**src/rtl/pwm_pkg.sv**
```systemverilog
// Shared constants, types and the duty clamp helper for the multi-channel PWM.
// Latency: n/a (declarations only).
// Backpressure: none.
package pwm_pkg;

    localparam int CBITS_DEF   = 11;
    localparam int LB_DUTY_DEF = 64;
    localparam int UB_DUTY_DEF = 1984;

    typedef logic [CBITS_DEF-1:0] duty_t;

    // Clamp a requested duty into [lo, hi]; done at 32 bits so any CBITS fits.
    function automatic logic [31:0] clamp_duty(input logic [31:0] d,
                                               input logic [31:0] lo,
                                               input logic [31:0] hi);
        logic [31:0] r;
        r = (d > hi) ? hi : d;
        r = (r < lo) ? lo : r;
        return r;
    endfunction

endpackage

```
**src/rtl/pwm_ch.sv**
```systemverilog
// One PWM channel: clamps its duty and produces the registered compare output.
// Latency: pulse reflects the counter value of the previous cycle (1 cycle).
// Backpressure: none; output is forced low while en is low.
module pwm_ch
    import pwm_pkg::*;
#(
    parameter int CBITS   = CBITS_DEF,
    parameter int LB_DUTY = LB_DUTY_DEF,
    parameter int UB_DUTY = UB_DUTY_DEF
) (
    input  logic             clk,
    input  logic             rst,
    input  logic             en,
    input  logic [CBITS-1:0] cnt,
    input  logic [CBITS-1:0] duty,
    output logic             pulse
);

    logic [31:0] duty_eff;

    // Effective duty after clamping to the fixed lower/upper bounds.
    always_comb begin
        duty_eff = clamp_duty(32'(duty), 32'(LB_DUTY), 32'(UB_DUTY));
    end

    // Registered unsigned compare; a duty at or above the period gives constant high.
    always_ff @(posedge clk) begin
        if (rst) begin
            pulse <= 1'b0;
        end else begin
            pulse <= en && (32'(cnt) < duty_eff);
        end
    end

endmodule

```
**src/rtl/pwm_multi_ch.sv**
```systemverilog
// Multi-channel PWM: shared period counter, per-channel clamped duty compare, reference pulses.
// Latency: outputs lag the counter by 1 cycle; loads apply next edge, or at the period wrap with PWM_SHADOW_EN.
// Backpressure: none; a load while one is pending overwrites it (single slot), en low holds the counter at 0.
module pwm_multi_ch
    import pwm_pkg::*;
#(
    parameter int CBITS      = CBITS_DEF,
    parameter int NCH        = 4,
    parameter int LB_DUTY    = LB_DUTY_DEF,
    parameter int UB_DUTY    = UB_DUTY_DEF,
    parameter int RST_PERIOD = 0
) (
    input  logic                 clk,
    input  logic                 rst,
    input  logic                 en,
    input  logic                 load_i,
    input  logic [NCH*CBITS-1:0] duty_i,
    input  logic [CBITS-1:0]     period_i,
    output logic [NCH-1:0]       pulse_o,
    output logic                 lb_pulse,
    output logic                 ub_pulse,
    output logic                 wrap_o,
    output logic                 pending_o,
    output logic                 upd_o
);

    localparam logic [CBITS-1:0] DUTY_RST   = CBITS'(LB_DUTY);
    localparam logic [CBITS-1:0] PERIOD_RST = CBITS'(RST_PERIOD);

    logic [CBITS-1:0]           cnt;
    logic [CBITS-1:0]           period_q;
    logic [CBITS-1:0]           last_cnt;
    logic [NCH-1:0][CBITS-1:0]  duty_q;
    logic                       wrap;
    logic                       upd;

    // A period of 0 means 2^CBITS; the modular subtraction yields all-ones for it.
    assign last_cnt = period_q - CBITS'(1);
    assign wrap     = en && (cnt == last_cnt);
    assign wrap_o   = wrap;
    assign upd_o    = upd;

    // Period counter; ">=" also folds a count stranded above a shortened period back to 0.
    always_ff @(posedge clk) begin
        if (rst) begin
            cnt <= '0;
        end else if (!en) begin
            cnt <= '0;
        end else if (cnt >= last_cnt) begin
            cnt <= '0;
        end else begin
            cnt <= cnt + CBITS'(1);
        end
    end

    // Reference pulses compare the counter against the fixed bounds.
    always_ff @(posedge clk) begin
        if (rst) begin
            lb_pulse <= 1'b0;
            ub_pulse <= 1'b0;
        end else begin
            lb_pulse <= en && (32'(cnt) < 32'(LB_DUTY));
            ub_pulse <= en && (32'(cnt) < 32'(UB_DUTY));
        end
    end

`ifdef PWM_SHADOW_EN
    logic                      pending;
    logic [NCH-1:0][CBITS-1:0] sh_duty;
    logic [CBITS-1:0]          sh_period;

    assign pending_o = pending;

    // Loads park in a single shadow slot; the pending values move live only at a wrap.
    always_ff @(posedge clk) begin
        if (rst) begin
            pending   <= 1'b0;
            upd       <= 1'b0;
            duty_q    <= {NCH{DUTY_RST}};
            period_q  <= PERIOD_RST;
            sh_duty   <= {NCH{DUTY_RST}};
            sh_period <= PERIOD_RST;
        end else begin
            upd <= wrap && pending;
            if (wrap && pending) begin
                duty_q   <= sh_duty;
                period_q <= sh_period;
            end
            if (load_i) begin
                sh_duty   <= duty_i;
                sh_period <= period_i;
                pending   <= 1'b1;
            end else if (wrap) begin
                pending <= 1'b0;
            end
        end
    end
`else
    assign pending_o = 1'b0;

    // Loads take effect on the very next edge.
    always_ff @(posedge clk) begin
        if (rst) begin
            upd      <= 1'b0;
            duty_q   <= {NCH{DUTY_RST}};
            period_q <= PERIOD_RST;
        end else begin
            upd <= load_i;
            if (load_i) begin
                duty_q   <= duty_i;
                period_q <= period_i;
            end
        end
    end
`endif

    for (genvar k = 0; k < NCH; k++) begin : g_ch
        pwm_ch #(
            .CBITS   (CBITS),
            .LB_DUTY (LB_DUTY),
            .UB_DUTY (UB_DUTY)
        ) u_ch (
            .clk   (clk),
            .rst   (rst),
            .en    (en),
            .cnt   (cnt),
            .duty  (duty_q[k]),
            .pulse (pulse_o[k])
        );
    end

endmodule

```
**config.mk**
```make
export PLATFORM = asap7
export DESIGN_NAME = pwm_multi_ch
export DESIGN_NICKNAME = d
export VERILOG_FILES = /design/src/rtl/pwm_pkg.sv /design/src/rtl/pwm_ch.sv /design/src/rtl/pwm_multi_ch.sv
export SDC_FILE = /design/constraint.sdc
export NUM_CORES = 1
export LEC_CHECK = 0
export ABC_AREA = 1
export BUFFER_PORTS_ARGS = -buffer_cell BUFx2_ASAP7_75t_R
export CAP_MARGIN = 20
export CORE_MARGIN = 1
export CORE_UTILIZATION = 25
export CORNER = TC
export DETAILED_ROUTE_END_ITERATION = 7
export SLEW_MARGIN = 20
export SYNTH_ARGS = -nofsm -noshare
export SYNTH_HDL_FRONTEND = slang
export SYNTH_SLANG_ARGS = --single-unit
export TNS_END_PERCENT = 30
```
**constraint.sdc**
```tcl
# times in ps, capacitances in fF
create_clock -name clk -period 455 [get_ports clk]
set_clock_uncertainty 20 [all_clocks]
set_input_delay 0 -clock clk [delete_from_list [all_inputs] [get_ports clk]]
set_output_delay 0 -clock clk [all_outputs]
set_load 5 [all_outputs]
```
; Word-level counts from Yosys, hierarchy flattened
; Index checks and enable logic that the tools add are counted.
[word_totals]
reg_bits = 73
inputBits = 59
[op_classes]
addsub = 2
n_lt_le_gt_ge = 15
n_eq_ne = 1
n_mux = 8
bitwise = 1
n_reduce_logical = 8
[op_table]
columns = op, count
row1 = $lt A11 B32 Y1, 4
row2 = $lt A32 B7 Y1 const B, 4
row3 = $mux W32, 4
row4 = $gt A11 B11 Y1 const B, 4
row5 = $mux W11, 4
row6 = $add A11 B1 Y11 const B, 1
row7 = $eq A11 B11 Y1, 1
row8 = $ge A11 B11 Y1, 1
row9 = $lt A11 B11 Y1 const B, 1
row10 = $lt A11 B7 Y1 const B, 1
row11 = $sub A11 B1 Y11 const B, 1
row12 = $logic_and A1 B1 Y1, 7
row13 = $reduce_or A3 Y1, 1
row14 = $not A1 Y1, 1

; Depth between registers and ports, before layout
; Gate-level depths: netlist of the first run.
[depth]
ltp_word = 6
depth_mapped = 14
depth_no_buf = 12

; Hierarchy
; A second synthesis of the first run with hierarchy kept.
[unflattened]
cells_unflattened = 746
hier_area_um2 = 89.332
[by_module_without_submodules]
columns = module, n_inst, cells_each, area_per_inst_um2, seq_area_each_um2
row1 = pwm_multi_ch, 1, 422, 55.214, 20.120
row2 = pwm_ch, 4, 81, 8.529, 0.292

; Least setup slack after synthesis of the first run
; Ideal clock, no wire load.
[synth_timing]
path_kind = reg-to-reg
startpoint = reg period_q[0]
endpoint = reg cnt[10]
arrival_ps = 350.5
path_slack_ps = 63.3
path_stages_with_launch = 14
n_path_buf = 2
path_cell_list = DFFHQNx1 > BUFx12f > NAND2x2 > NOR2x2 > NAND2x2 > NOR2x2 > NAND3x2 > NOR2x2 > OAI21x1 > AOI21x1 > NAND2x2 > NAND2x2 > BUFx12f > NOR3x2
[synth_between]
elab_chain_len = 3
[synth_lines]
columns = element, line
row1 = start: declaration, pwm_multi_ch.sv:31  ; logic [CBITS-1:0] period_q;
row2 = start signal: assignment, pwm_multi_ch.sv:111  ; period_q <= period_i;
row3 = $sub A11 B1 Y11, pwm_multi_ch.sv:38  ; assign last_cnt = period_q - CBITS'(1);
row4 = $ge A11 B11 Y1, pwm_multi_ch.sv:49  ; end else if (cnt >= last_cnt) begin
row5 = $reduce_or A3 Y1 (no source line), -
row6 = end signal: assignment, pwm_multi_ch.sv:52  ; cnt <= cnt + CBITS'(1);
row7 = end: declaration, pwm_multi_ch.sv:30  ; logic [CBITS-1:0] cnt;
; Every way passes these cells.
; A chain may end at the register's enable or synchronous reset.

; Worst setup path after layout of the first run
[layout_timing]
startpoint = reg period_q[5]
endpoint = out wrap_o
[layout_between]
elab_chain_len = 3
[layout_lines]
columns = element, line
row1 = $sub A11 B1 Y11, pwm_multi_ch.sv:38
row2 = $eq A11 B11 Y1, pwm_multi_ch.sv:39  ; assign wrap = en && (cnt == last_cnt);
row3 = $logic_and A1 B1 Y1, pwm_multi_ch.sv:39
row4 = end: declaration, pwm_multi_ch.sv:22  ; output logic wrap_o,
; Every way passes these cells.

==> Implementation_results.wiki, run 1 <==
{| class="wikitable"
! Metric !! Value
|-
| Outcome || finished, final reports clean
|-
| Standard cell core area || 282 um2
|-
| Warning count from the yosys run || 1
|-
| Post-detailed-route DRC marker count || 0
|-
| Fraction of M3 tracks used by global routing || 11.0%
|-
| Max clock buf depth || 2
|-
| Number of clock buffers inserted by TritonCTS || 9
|-
| Static power due to leakage || 86.3 nW
|-
| Overall fraction of global-route tracks in use || 5.74%
|-
| Arrival time of data at the critical path endpoint || 411 ps
|-
| First-pass iteration count of the detailed router || 3
|-
| Min-Delay Path Class || in -> reg
|-
| Total power divided by cell area || 5550 mW/mm2
|-
| Part of the total power dissipated in the clock network || 33.9%
|-
| Final worst path period share || 94.8%
|-
| Initial standard-cell utilization of the core || 25.2%
|-
| Setup WS post-layout || 23.7 ps
|-
| Half-perimeter wire length of the detailed placement result || 1150 um
|-
| Placer congestion estimate || 0.552
|-
| Setup CP Type || reg -> out
|-
| Crit path launch type || flop
|-
| Maximum resistive drop on vdd || 2.16 mV
|-
| F_max || 2.32 GHz
|-
| Switching fraction of total power || 28.8%
|-
| Total Die Area || 356 um2
|-
| M2 usage in global routing || 13.8%
|-
| Number of endpoints failing setup at the final stage || 0
|-
| Worst Max-Slew Pin Slew || 228 ps
|-
| Pin count of the biggest net entering global routing || 59
|-
| Commonest cells after routing, fill and taps aside || BUFx2_ASAP7_75t_R, OA21x2_ASAP7_75t_R, INVx1_ASAP7_75t_R, DFFHQNx1_ASAP7_75t_R, NAND2x1_ASAP7_75t_R
|-
| Number of distinct library cells after synthesis || 38
|-
| Combinational group share of total power || 28.0%
|-
| Net Count, Synth || 622
|-
| Flop-to-flop setup slack || 33 ps
|-
| Register share of total power || 38.1%
|-
| Count of pins on the block boundary || 68
|-
| Worst setup EP type || primary output
|-
| Max H-tree Level || 3
|-
| Power dissipated by switching net loads || 0.158 mW
|-
| Wire length after detailed routing || 1730 um
|-
| Post-synthesis cell area || 71.2 um2
|-
| Clock insertion delay at the later pin of the skew report || 66 ps
|-
| Post-place setup slack || 30.5 ps
|-
| Post-detailed-route via-to-cell ratio || 5.95
|-
| Area growth from synthesis to layout || 38.9%
|-
| Post-layout net count || 934
|-
| DIE HEIGHT || 18.9 um
|-
| Total inserted antenna cells || 0
|-
| Final Max Slew Viols || 0
|-
| Wire length of the first global-routing pass || 2630 um
|-
| Average wire length per cell after detail routing || 1.72 um
|-
| CTS Root Buffer Type || BUFx4_ASAP7_75t_R
|-
| Initial DRC count || 111
|-
| Vias in the first global route || 5,479
|-
| Seq/Total Area, Yosys || 29.9%
|-
| Number of maximum-capacitance violations || 0
|-
| TritonCTS Sinks || 73
|-
| Instance count of the mapped netlist || 563
|-
| Worst r2r path cells || 12
|-
| Synthesis-stage register bit count || 73
|-
| Fraction of final layout cells sized beyond drive strength 1 || 58.9%
|-
| Required time of the critical path || 435 ps
|-
| Number of instances on the worst hold path || 6
|-
| Most used routing layer || M2
|-
| RSZ-0062 raised after global routing || no
|-
| Post-Route Setup TNS || 0 ps
|-
| TritonCTS clock tree || done
|-
| Antenna violation net count after detailed routing || 0
|-
| Grt total ovfl || 0
|-
| Leading cell type in the layout, fill and taps excluded || BUFx2_ASAP7_75t_R
|-
| Time the worst path needs with I/O delays and setup || 431 ps
|-
| Clock transition time at the flip-flop clock pins of the worst setup and hold paths || 27 ps
|-
| Syn avg cell area || 0.126 um2
|-
| Final Hold Viols || 0
|-
| Num rows || 62
|-
| Port Buffer Count || 66
|-
| GR Util M4 || 1.36%
|-
| Int Pwr || 0.391 mW
|-
| Maximum fanout encountered on the critical timing path || 6
|-
| Number of vias in the routed layout || 5,972
|-
| DIE WIDTH || 18.9 um
|-
| Headroom to the max-slew limit || 28.8%
|}
[per-stage QoR]
| step | total power, mW | hold slack [ps] | instances | cell area [um2] | utilization [%] |
|---|---|---|---|---|---|
| 2_1_floorplan | 0.315 | -22.6 | 563 | 71.2 | - |
| 3_3_place_gp | 0.331 | 7.07 | 737 | 77.9 | 27.6 |
| 3_5_place_dp | 0.331 | 7.21 | 737 | 77.9 | 27.6 |
| 4_1_cts | 0.534 | -56.6 | 906 | 91.6 | 32.5 |
| 5_1_grt | 0.565 | -0.389 | 1004 | 98.9 | 35.1 |
| 6_report | 0.549 | 1.47 | 1004 | 98.9 | 35.1 |
[what timing repair did]
action	in CTS	in global routing
hold buffers	153	93
endpoints found under the hold margin	58	58
gates resized for setup	0	2
setup buffers	0	5
endpoints found under the setup margin	0	1
[per-layer routing]
layer / wire length [um] / part of all wire, %
M2: 767 / 44
M3: 817 / 47
M4: 93 / 5.4
M5: 50 / 2.9
M6: 0 / 0
M7: 0 / 0
[registers in the layout, summed over array words and instances (netlist names)]
register         cells
cnt                 11
duty_q              44
g_ch.u_ch.pulse      4
lb_pulse             1
period_q            11
ub_pulse             1
upd_o                1
[worst paths after layout]
kind	from	to
worst min register to register	duty_q[7]	g_ch[0].u_ch.pulse
worst min-delay path	duty_i[10]	duty_q[10]
worst max register to register	period_q[5]	cnt[0]
worst max-delay path	period_q[5]	wrap_o
[power groups by stage]
| stage | logic [mW] | clock network [mW] | registers [mW] |
|---|---|---|---|
| final | 0.154 | 0.186 | 0.209 |
| after global routing | 0.162 | 0.193 | 0.210 |
| after CTS | 0.138 | 0.186 | 0.209 |
| after detailed placement | 0.114 | 0 | 0.217 |
| after global placement | 0.114 | 0 | 0.217 |
| after floorplan | 0.100 | 0 | 0.215 |
[synthesized netlist by cell type (all sizes together)]
cell type  count  area share (%)
OAI22          3            0.61
NOR3          18             6.1
NAND2         56             7.2
OA211         10             1.6
AND3           4            0.49
AOI21         26             4.3
MAJ            3            0.55
XNOR2          6             1.4
AO21          11             1.4
AND4           5            0.72
TIELO          1           0.061
OA21          94              13
AND2          10             1.2
OA22           1            0.20
AOI211         3            0.74
AND5           5            0.82
OAI21         18             2.9
AOI22          8             1.6
DFFHQN        73              30
XOR2          12             2.7
BUF           38             5.4
NAND3          6             1.7
AO221          3            0.61
OR5            1            0.16
NOR2          48             6.2
AO22           7             1.3
INV           81             5.0
OR4            4            0.57
OR3            8            0.98
[worst max-delay path, cell delays in order (launching register included)]
cell and delay (ps):
DFFHQNx1_ASAP7_75t_R 71, NAND2x2_ASAP7_75t_R 30, NOR2x2_ASAP7_75t_R 29, NAND2x2_ASAP7_75t_R 28, NOR2x2_ASAP7_75t_R 29, NAND3x2_ASAP7_75t_R 26
NOR2x2_ASAP7_75t_R 17, OAI21x1_ASAP7_75t_R 21, AOI21x1_ASAP7_75t_R 24, NAND2x2_ASAP7_75t_R 21, NOR2x1_ASAP7_75t_R 15, BUFx2_ASAP7_75t_R 30
[final cells by class]
cell class / count / area [um2]
fill: 1375 / 183
multi-input combinational: 370 / 42.5
timing repair buffer: 339 / 25.3
sequential: 73 / 21.3
tap: 124 / 3.62
inverter: 81 / 3.60
clock buffer: 13 / 2.35
clock inverter: 3 / 0.248
tie: 1 / 0.0437
[cells by family after synthesis]
group | after synthesis | synth area share [%]
compound gates | 184 | 28.8
xor+xnor | 18 | 4.05
fa+ha+maj | 3 | 0.553
buf+inv | 119 | 10.5
flops | 73 | 29.9
other cells | 1 | 0.0614
simple gates | 165 | 26.2
No activity file was read; power rests on OpenSTA's default activity.
==> inputs of run 2 (changes only) <==
Settings changed: PLACE_DENSITY_LB_ADDON from default to 0.15.
==> Implementation_results.wiki, run 2 (synthesis results as in run 1) <==
{| class="wikitable"
! Metric !! Value
|-
| Filler Cells Inserted || 1,394
|-
| RSZ-0062 raised after global routing || no
|-
| Switching fraction of total power || 28.6%
|-
| Num rows || 62
|-
| Post-detailed-route via-to-cell ratio || 5.95
|-
| Maximum fanout encountered on the critical timing path || 6
|-
| Flop-to-flop setup slack || 29 ps
|-
| Initial standard-cell utilization of the core || 25.2%
|-
| Worst setup EP type || primary output
|-
| Final Hold Viols || 0
|-
| Hold Worst Slack || 1.18 ps
|-
| Static power due to leakage || 85.6 nW
|-
| Required time of the critical path || 435 ps
|-
| Combinational group share of total power || 27.4%
|-
| Initial DRC count || 51
|-
| Power dissipated by switching net loads || 0.159 mW
|-
| Setup CP Type || reg -> out
|-
| Commonest cells after routing, fill and taps aside || BUFx2_ASAP7_75t_R, OA21x2_ASAP7_75t_R, INVx1_ASAP7_75t_R, DFFHQNx1_ASAP7_75t_R, NAND2x1_ASAP7_75t_R
|-
| Standard cell core area || 282 um2
|-
| Wire length of the first global-routing pass || 2720 um
|-
| Worst r2r path cells || 12
|-
| M2 usage in global routing || 13.4%
|-
| Vias in the first global route || 5,653
|-
| Min-Delay Path Class || in -> reg
|-
| Final Max Slew Viols || 0
|-
| Routed wire length on M4 || 69 um
|-
| CTS Root Buffer Type || BUFx4_ASAP7_75t_R
|-
| TritonCTS clock tree || done
|-
| Pin count of the biggest net entering global routing || 54
|-
| Post-detailed-route DRC marker count || 0
|-
| Max clock buf depth || 2
|-
| Half-perimeter wire length of the detailed placement result || 1230 um
|-
| Fraction of final layout cells sized beyond drive strength 1 || 58.4%
|-
| Maximum resistive drop on vdd || 1.68 mV
|-
| Total inserted antenna cells || 0
|-
| Leading cell type in the layout, fill and taps excluded || BUFx2_ASAP7_75t_R
|-
| Overall fraction of global-route tracks in use || 5.99%
|-
| Part of the total power dissipated in the clock network || 35.0%
|-
| Final worst path period share || 94.7%
|-
| Int Pwr || 0.398 mW
|-
| TritonCTS Sinks || 73
|-
| Worst Max-Slew Pin Slew || 184 ps
|-
| Grt total ovfl || 0
|-
| Outcome || finished, final reports clean
|-
| Arrival time of data at the critical path endpoint || 411 ps
|-
| DIE HEIGHT || 18.9 um
|-
| Number of endpoints failing setup at the final stage || 0
|-
| Placer congestion estimate || 0.554
|-
| Worst hold path startpoint || duty_i[22]
|-
| Port Buffer Count || 66
|-
| Worst hold endpoint || duty_q[22]
|-
| Number of clock buffers inserted by TritonCTS || 9
|-
| First-pass iteration count of the detailed router || 4
|-
| Register share of total power || 37.6%
|-
| Startpoint of the most critical setup path || period_q[0]
|-
| Max FFs per register || 44
|-
| Routed M2 length || 775 um
|-
| DIE WIDTH || 18.9 um
|-
| Count of pins on the block boundary || 68
|-
| Average wire length per cell after detail routing || 1.79 um
|-
| GR Util M4 || 1.57%
|-
| Area growth from synthesis to layout || 38.3%
|-
| Capture instance of the worst register-to-register path || cnt[0]
|-
| Clock insertion delay at the later pin of the skew report || 66 ps
|-
| Number of maximum-capacitance violations || 0
|-
| Most used routing layer || M2
|-
| Max H-tree Level || 3
|-
| Post-layout net count || 927
|-
| Headroom to the max-slew limit || 42.4%
|-
| Post-Route Setup TNS || 0 ps
|-
| Register containing the most flip-flops in the final layout || duty_q
|-
| Wire length after detailed routing || 1790 um
|-
| Clock transition time at the flip-flop clock pins of the worst setup and hold paths || 28 ps
|-
| Antenna violation net count after detailed routing || 0
|-
| Crit path launch type || flop
|-
| Total power divided by cell area || 5650 mW/mm2
|-
| Fraction of M3 tracks used by global routing || 12.5%
|-
| Time the worst path needs with I/O delays and setup || 431 ps
|-
| Largest registers || duty_q: 44 flops, cnt: 11 flops, period_q: 11 flops
|-
| Total Die Area || 356 um2
|-
| F_max || 2.32 GHz
|-
| Sum of M3 wire segment lengths after detailed routing || 894 um
|-
| Worst reg2reg path startpoint || period_q[0]
|-
| Number of instances on the worst hold path || 6
|-
| Number of vias in the routed layout || 5,933
|}
run 2: cell count changes in the layout (fill, tap and decap cells not counted), sizes merged:
cell / delta
BUF: -6
INV: -1
run 2: final cells by class:
type	count	area (um2)	share of cell area, %
clock buffers	14	2.55	2.59
clock inverters	2	0.190	0.192
inverters	81	3.60	3.66
multi-input cells	370	42.5	43.1
flip-flops and latches	73	21.3	21.6
well taps	124	3.62	3.67
tie cells	1	0.0437	0.0444
repair buffers	332	24.7	25.1
run 2: worst max-delay path by stage:
stage,endpoint,slack (ps),depth (start not counted)
floorplan,cnt[10],63,13
global placement,cnt[0],33,12
detailed placement,cnt[0],30,12
CTS,wrap_o,9,11
global route,wrap_o,0.6,11
finish,wrap_o,24,11
run 2: worst max-delay path, cell delays in order, from the launching register on:
cell and delay [ps]:
DFFHQNx1_ASAP7_75t_R 64, NAND2x2_ASAP7_75t_R 33, NOR2x2_ASAP7_75t_R 31, NAND2x2_ASAP7_75t_R 31, NOR2x2_ASAP7_75t_R 29, NAND3x2_ASAP7_75t_R 26
NOR2x2_ASAP7_75t_R 17, OAI21x1_ASAP7_75t_R 21, AOI21x1_ASAP7_75t_R 23, NAND2x2_ASAP7_75t_R 20, NOR2x1_ASAP7_75t_R 14, BUFx2_ASAP7_75t_R 29
run 2: power groups by stage:
stage / Clock [mW] / Sequential, mW / Combinational [mW]
after floorplan: 0 / 0.215 / 0.100
after global placement: 0 / 0.217 / 0.115
after detailed placement: 0 / 0.217 / 0.116
after CTS: 0.198 / 0.209 / 0.140
after global routing: 0.203 / 0.210 / 0.160
final: 0.195 / 0.209 / 0.152
run 2: repair_timing:
| action | 4_1_cts | 5_1_grt |
|---|---|---|
| setup buffers | 0 | 1 |
| endpoints found under the hold margin | 59 | 58 |
| setup endpoints to repair | 0 | 1 |
| resized for setup | 0 | 1 |
| hold buffers | 153 | 91 |
run 2: layer usage:
layer  part of all wire (%)  vias to the layer above
M1                        -                     2465
M2                       43                     3243
M3                       50                      178
M4                      3.9                       47
M5                      2.6                        0
M6                        0                        0
M7                        0                        -
run 2: per-stage QoR:
step | area [um2] | power, mW | setup slack [ps] | std cells | utilization (%)
after floorplan | 71.2 | 0.315 | 63.3 | 563 | -
after global placement | 77.8 | 0.332 | 33.4 | 736 | 27.6
after detailed placement | 77.8 | 0.332 | 29.7 | 736 | 27.6
after CTS | 91.7 | 0.546 | 9.49 | 905 | 32.5
after global routing | 98.5 | 0.573 | 0.580 | 997 | 34.9
final | 98.5 | 0.557 | 23.9 | 997 | 34.9
==> inputs of run 3 (changes only) <==
Settings changed: HOLD_SLACK_MARGIN from default to 8.0.
==> Implementation_results.wiki, run 3 (synthesis results as in run 1) <==
{| class="wikitable"
! Metric !! Value
|-
| DIE WIDTH || 18.9 um
|-
| Max clock buf depth || 2
|-
| Wire length of the first global-routing pass || 2720 um
|-
| Static power due to leakage || 87.8 nW
|-
| Required time of the critical path || 435 ps
|-
| Maximum fanout encountered on the critical timing path || 6
|-
| Largest registers || duty_q: 44 flops, cnt: 11 flops, period_q: 11 flops
|-
| Maximum resistive drop on vdd || 1.68 mV
|-
| Pin count of the biggest net entering global routing || 54
|-
| Worst hold path startpoint || period_i[0]
|-
| DIE HEIGHT || 18.9 um
|-
| Clock insertion delay at the later pin of the skew report || 66 ps
|-
| Final Max Slew Viols || 0
|-
| Family with the most delay on the worst path || simple AND/OR/NAND/NOR gates
|-
| Fraction of final layout cells sized beyond drive strength 1 || 59.9%
|-
| Port Buffer Count || 66
|-
| Standard cell core area || 282 um2
|-
| Min-Delay Path Class || in -> reg
|-
| Worst setup EP type || primary output
|-
| Number of endpoints failing setup at the final stage || 0
|-
| Vias in the first global route || 5,653
|-
| RSZ-0062 raised after global routing || no
|-
| Post-layout net count || 960
|-
| Time the worst path needs with I/O delays and setup || 431 ps
|-
| Count of buffering cells on the critical path with inverters included || 1
|-
| TritonCTS clock tree || done
|-
| Cell area after placement || 77.8 um2
|-
| Filler Cells Inserted || 1,391
|-
| Total inserted antenna cells || 0
|-
| Antenna violation net count after detailed routing || 0
|-
| F_max || 2.32 GHz
|-
| Number of vias in the routed layout || 6,013
|-
| Initial standard-cell utilization of the core || 25.2%
|-
| Grt total ovfl || 0
|-
| Max FFs per register || 44
|-
| Worst r2r path cells || 12
|-
| Setup CP Type || reg -> out
|-
| Wire length after detailed routing || 1810 um
|-
| Num rows || 62
|-
| Overall fraction of global-route tracks in use || 5.99%
|-
| Half-perimeter wire length of the detailed placement result || 1230 um
|-
| Placer congestion estimate || 0.554
|-
| Outcome || finished, final reports clean
|-
| Headroom to the max-slew limit || 42.3%
|-
| Total power divided by cell area || 5570 mW/mm2
|-
| Flop-to-flop setup slack || 29 ps
|-
| Pwr Total || 0.562 mW
|-
| Clock transition time at the flip-flop clock pins of the worst setup and hold paths || 28 ps
|-
| Commonest cells after routing, fill and taps aside || BUFx2_ASAP7_75t_R, OA21x2_ASAP7_75t_R, INVx1_ASAP7_75t_R, DFFHQNx1_ASAP7_75t_R, NAND2x1_ASAP7_75t_R
|-
| Leading cell type in the layout, fill and taps excluded || BUFx2_ASAP7_75t_R
|-
| Worst Max-Slew Pin Slew || 185 ps
|-
| Count of pins on the block boundary || 68
|-
| Capture instance of the worst register-to-register path || cnt[0]
|-
| TritonCTS Sinks || 73
|-
| Post-detailed-route DRC marker count || 0
|-
| Series of cell instances along the critical path || NAND2x2 > NOR2x2 > NAND2x2 > NOR2x2 > NAND3x2 > NOR2x2 > OAI21x1 > AOI21x1 > NAND2x2 > NOR2x1 > BUFx2
|-
| Hold Worst Slack || 9.50 ps
|-
| Crit path launch type || flop
|-
| Post-detailed-route via-to-cell ratio || 5.84
|-
| Cell with the largest stage delay on the worst path || DFFHQNx1_ASAP7_75t_R
|-
| Number of instances on the worst hold path || 6
|-
| Critical path's largest stage delay || 64 ps
|-
| Register containing the most flip-flops in the final layout || duty_q
|-
| Worst hold endpoint || period_q[0]
|-
| Post-route standard cell area excluding fillers || 101 um2
|-
| Post-Route Setup TNS || 0 ps
|-
| Number of maximum-capacitance violations || 0
|-
| Max H-tree Level || 3
|-
| Area growth from synthesis to layout || 41.7%
|-
| Final core utilization || 35.8%
|-
| Initial DRC count || 67
|-
| CTS Root Buffer Type || BUFx4_ASAP7_75t_R
|-
| Total Die Area || 356 um2
|-
| First-pass iteration count of the detailed router || 3
|-
| Average wire length per cell after detail routing || 1.75 um
|-
| Number of clock buffers inserted by TritonCTS || 9
|-
| Worst reg2reg path startpoint || period_q[0]
|-
| Final Hold Viols || 0
|-
| Arrival time of data at the critical path endpoint || 411 ps
|-
| Final worst path period share || 94.8%
|}
-- run 3: changes by cell type in the layout (fill, tap and decap cells not counted) --
cell               delta
BUFx2_ASAP7_75t_R    +33
-- run 3: report_power, final --
group	leakage, nW	switching, mW	internal, mW
Combinational	67.4	0.0717	0.0855
Clock	3.90	0.0787	0.117
Sequential	16.5	0.00998	0.199
Total	87.8	0.160	0.401
-- run 3: final cells by class --
cell class / count / area (um2) / area share [%]
Clock buffer: 14 / 2.55 / 2.53
Sequential cell: 73 / 21.3 / 21.1
Tap cell: 124 / 3.62 / 3.58
Clock inverter: 2 / 0.190 / 0.188
Tie cell: 1 / 0.0437 / 0.0434
Inverter: 81 / 3.60 / 3.57
Multi-Input combinational cell: 370 / 42.5 / 42.1
Timing Repair Buffer: 365 / 27.1 / 26.9
-- run 3: how the worst max path moves through the flow --
stage | end | start | slack, ps | depth (start not counted)
after global routing | wrap_o | period_q[0] | 0.6 | 11
after floorplan | cnt[10] | period_q[0] | 63 | 13
after detailed placement | cnt[0] | period_q[2] | 30 | 12
after global placement | cnt[0] | period_q[4] | 33 | 12
after CTS | wrap_o | period_q[4] | 9 | 11
final | wrap_o | period_q[0] | 24 | 11
-- run 3: worst min-delay path, delay by kind of cell --
family | cells | cell delay, ps
buf+inv | 5 | 84
compound gates | 1 | 29
-- run 3: per-layer routing --
metal  track usage, %  routed length, um  vias up  part of all wire [%]
M1                  -                  -     2531                     -
M2               13.4                779     3258                    43
M3               12.5                912      176                    50
M4               1.57                 70       48                   3.9
M5               1.56                 43        0                   2.4
M6                  0                  0        0                     0
M7                  0                  0        -                     0
-- run 3: what timing repair did --
item	CTS	global route
setup endpoints to repair	0	1
hold buffers	153	124
setup buffers	0	1
hold endpoints to repair	62	61
resized for setup	0	1
-- run 3: per-stage QoR --
step / setup WS [ps] / cells
after global routing: 0.580 / 1030
final: 23.8 / 1030
after floorplan: 63.3 / 563
after CTS: 9.49 / 905
after global placement: 33.4 / 736
after detailed placement: 29.7 / 736
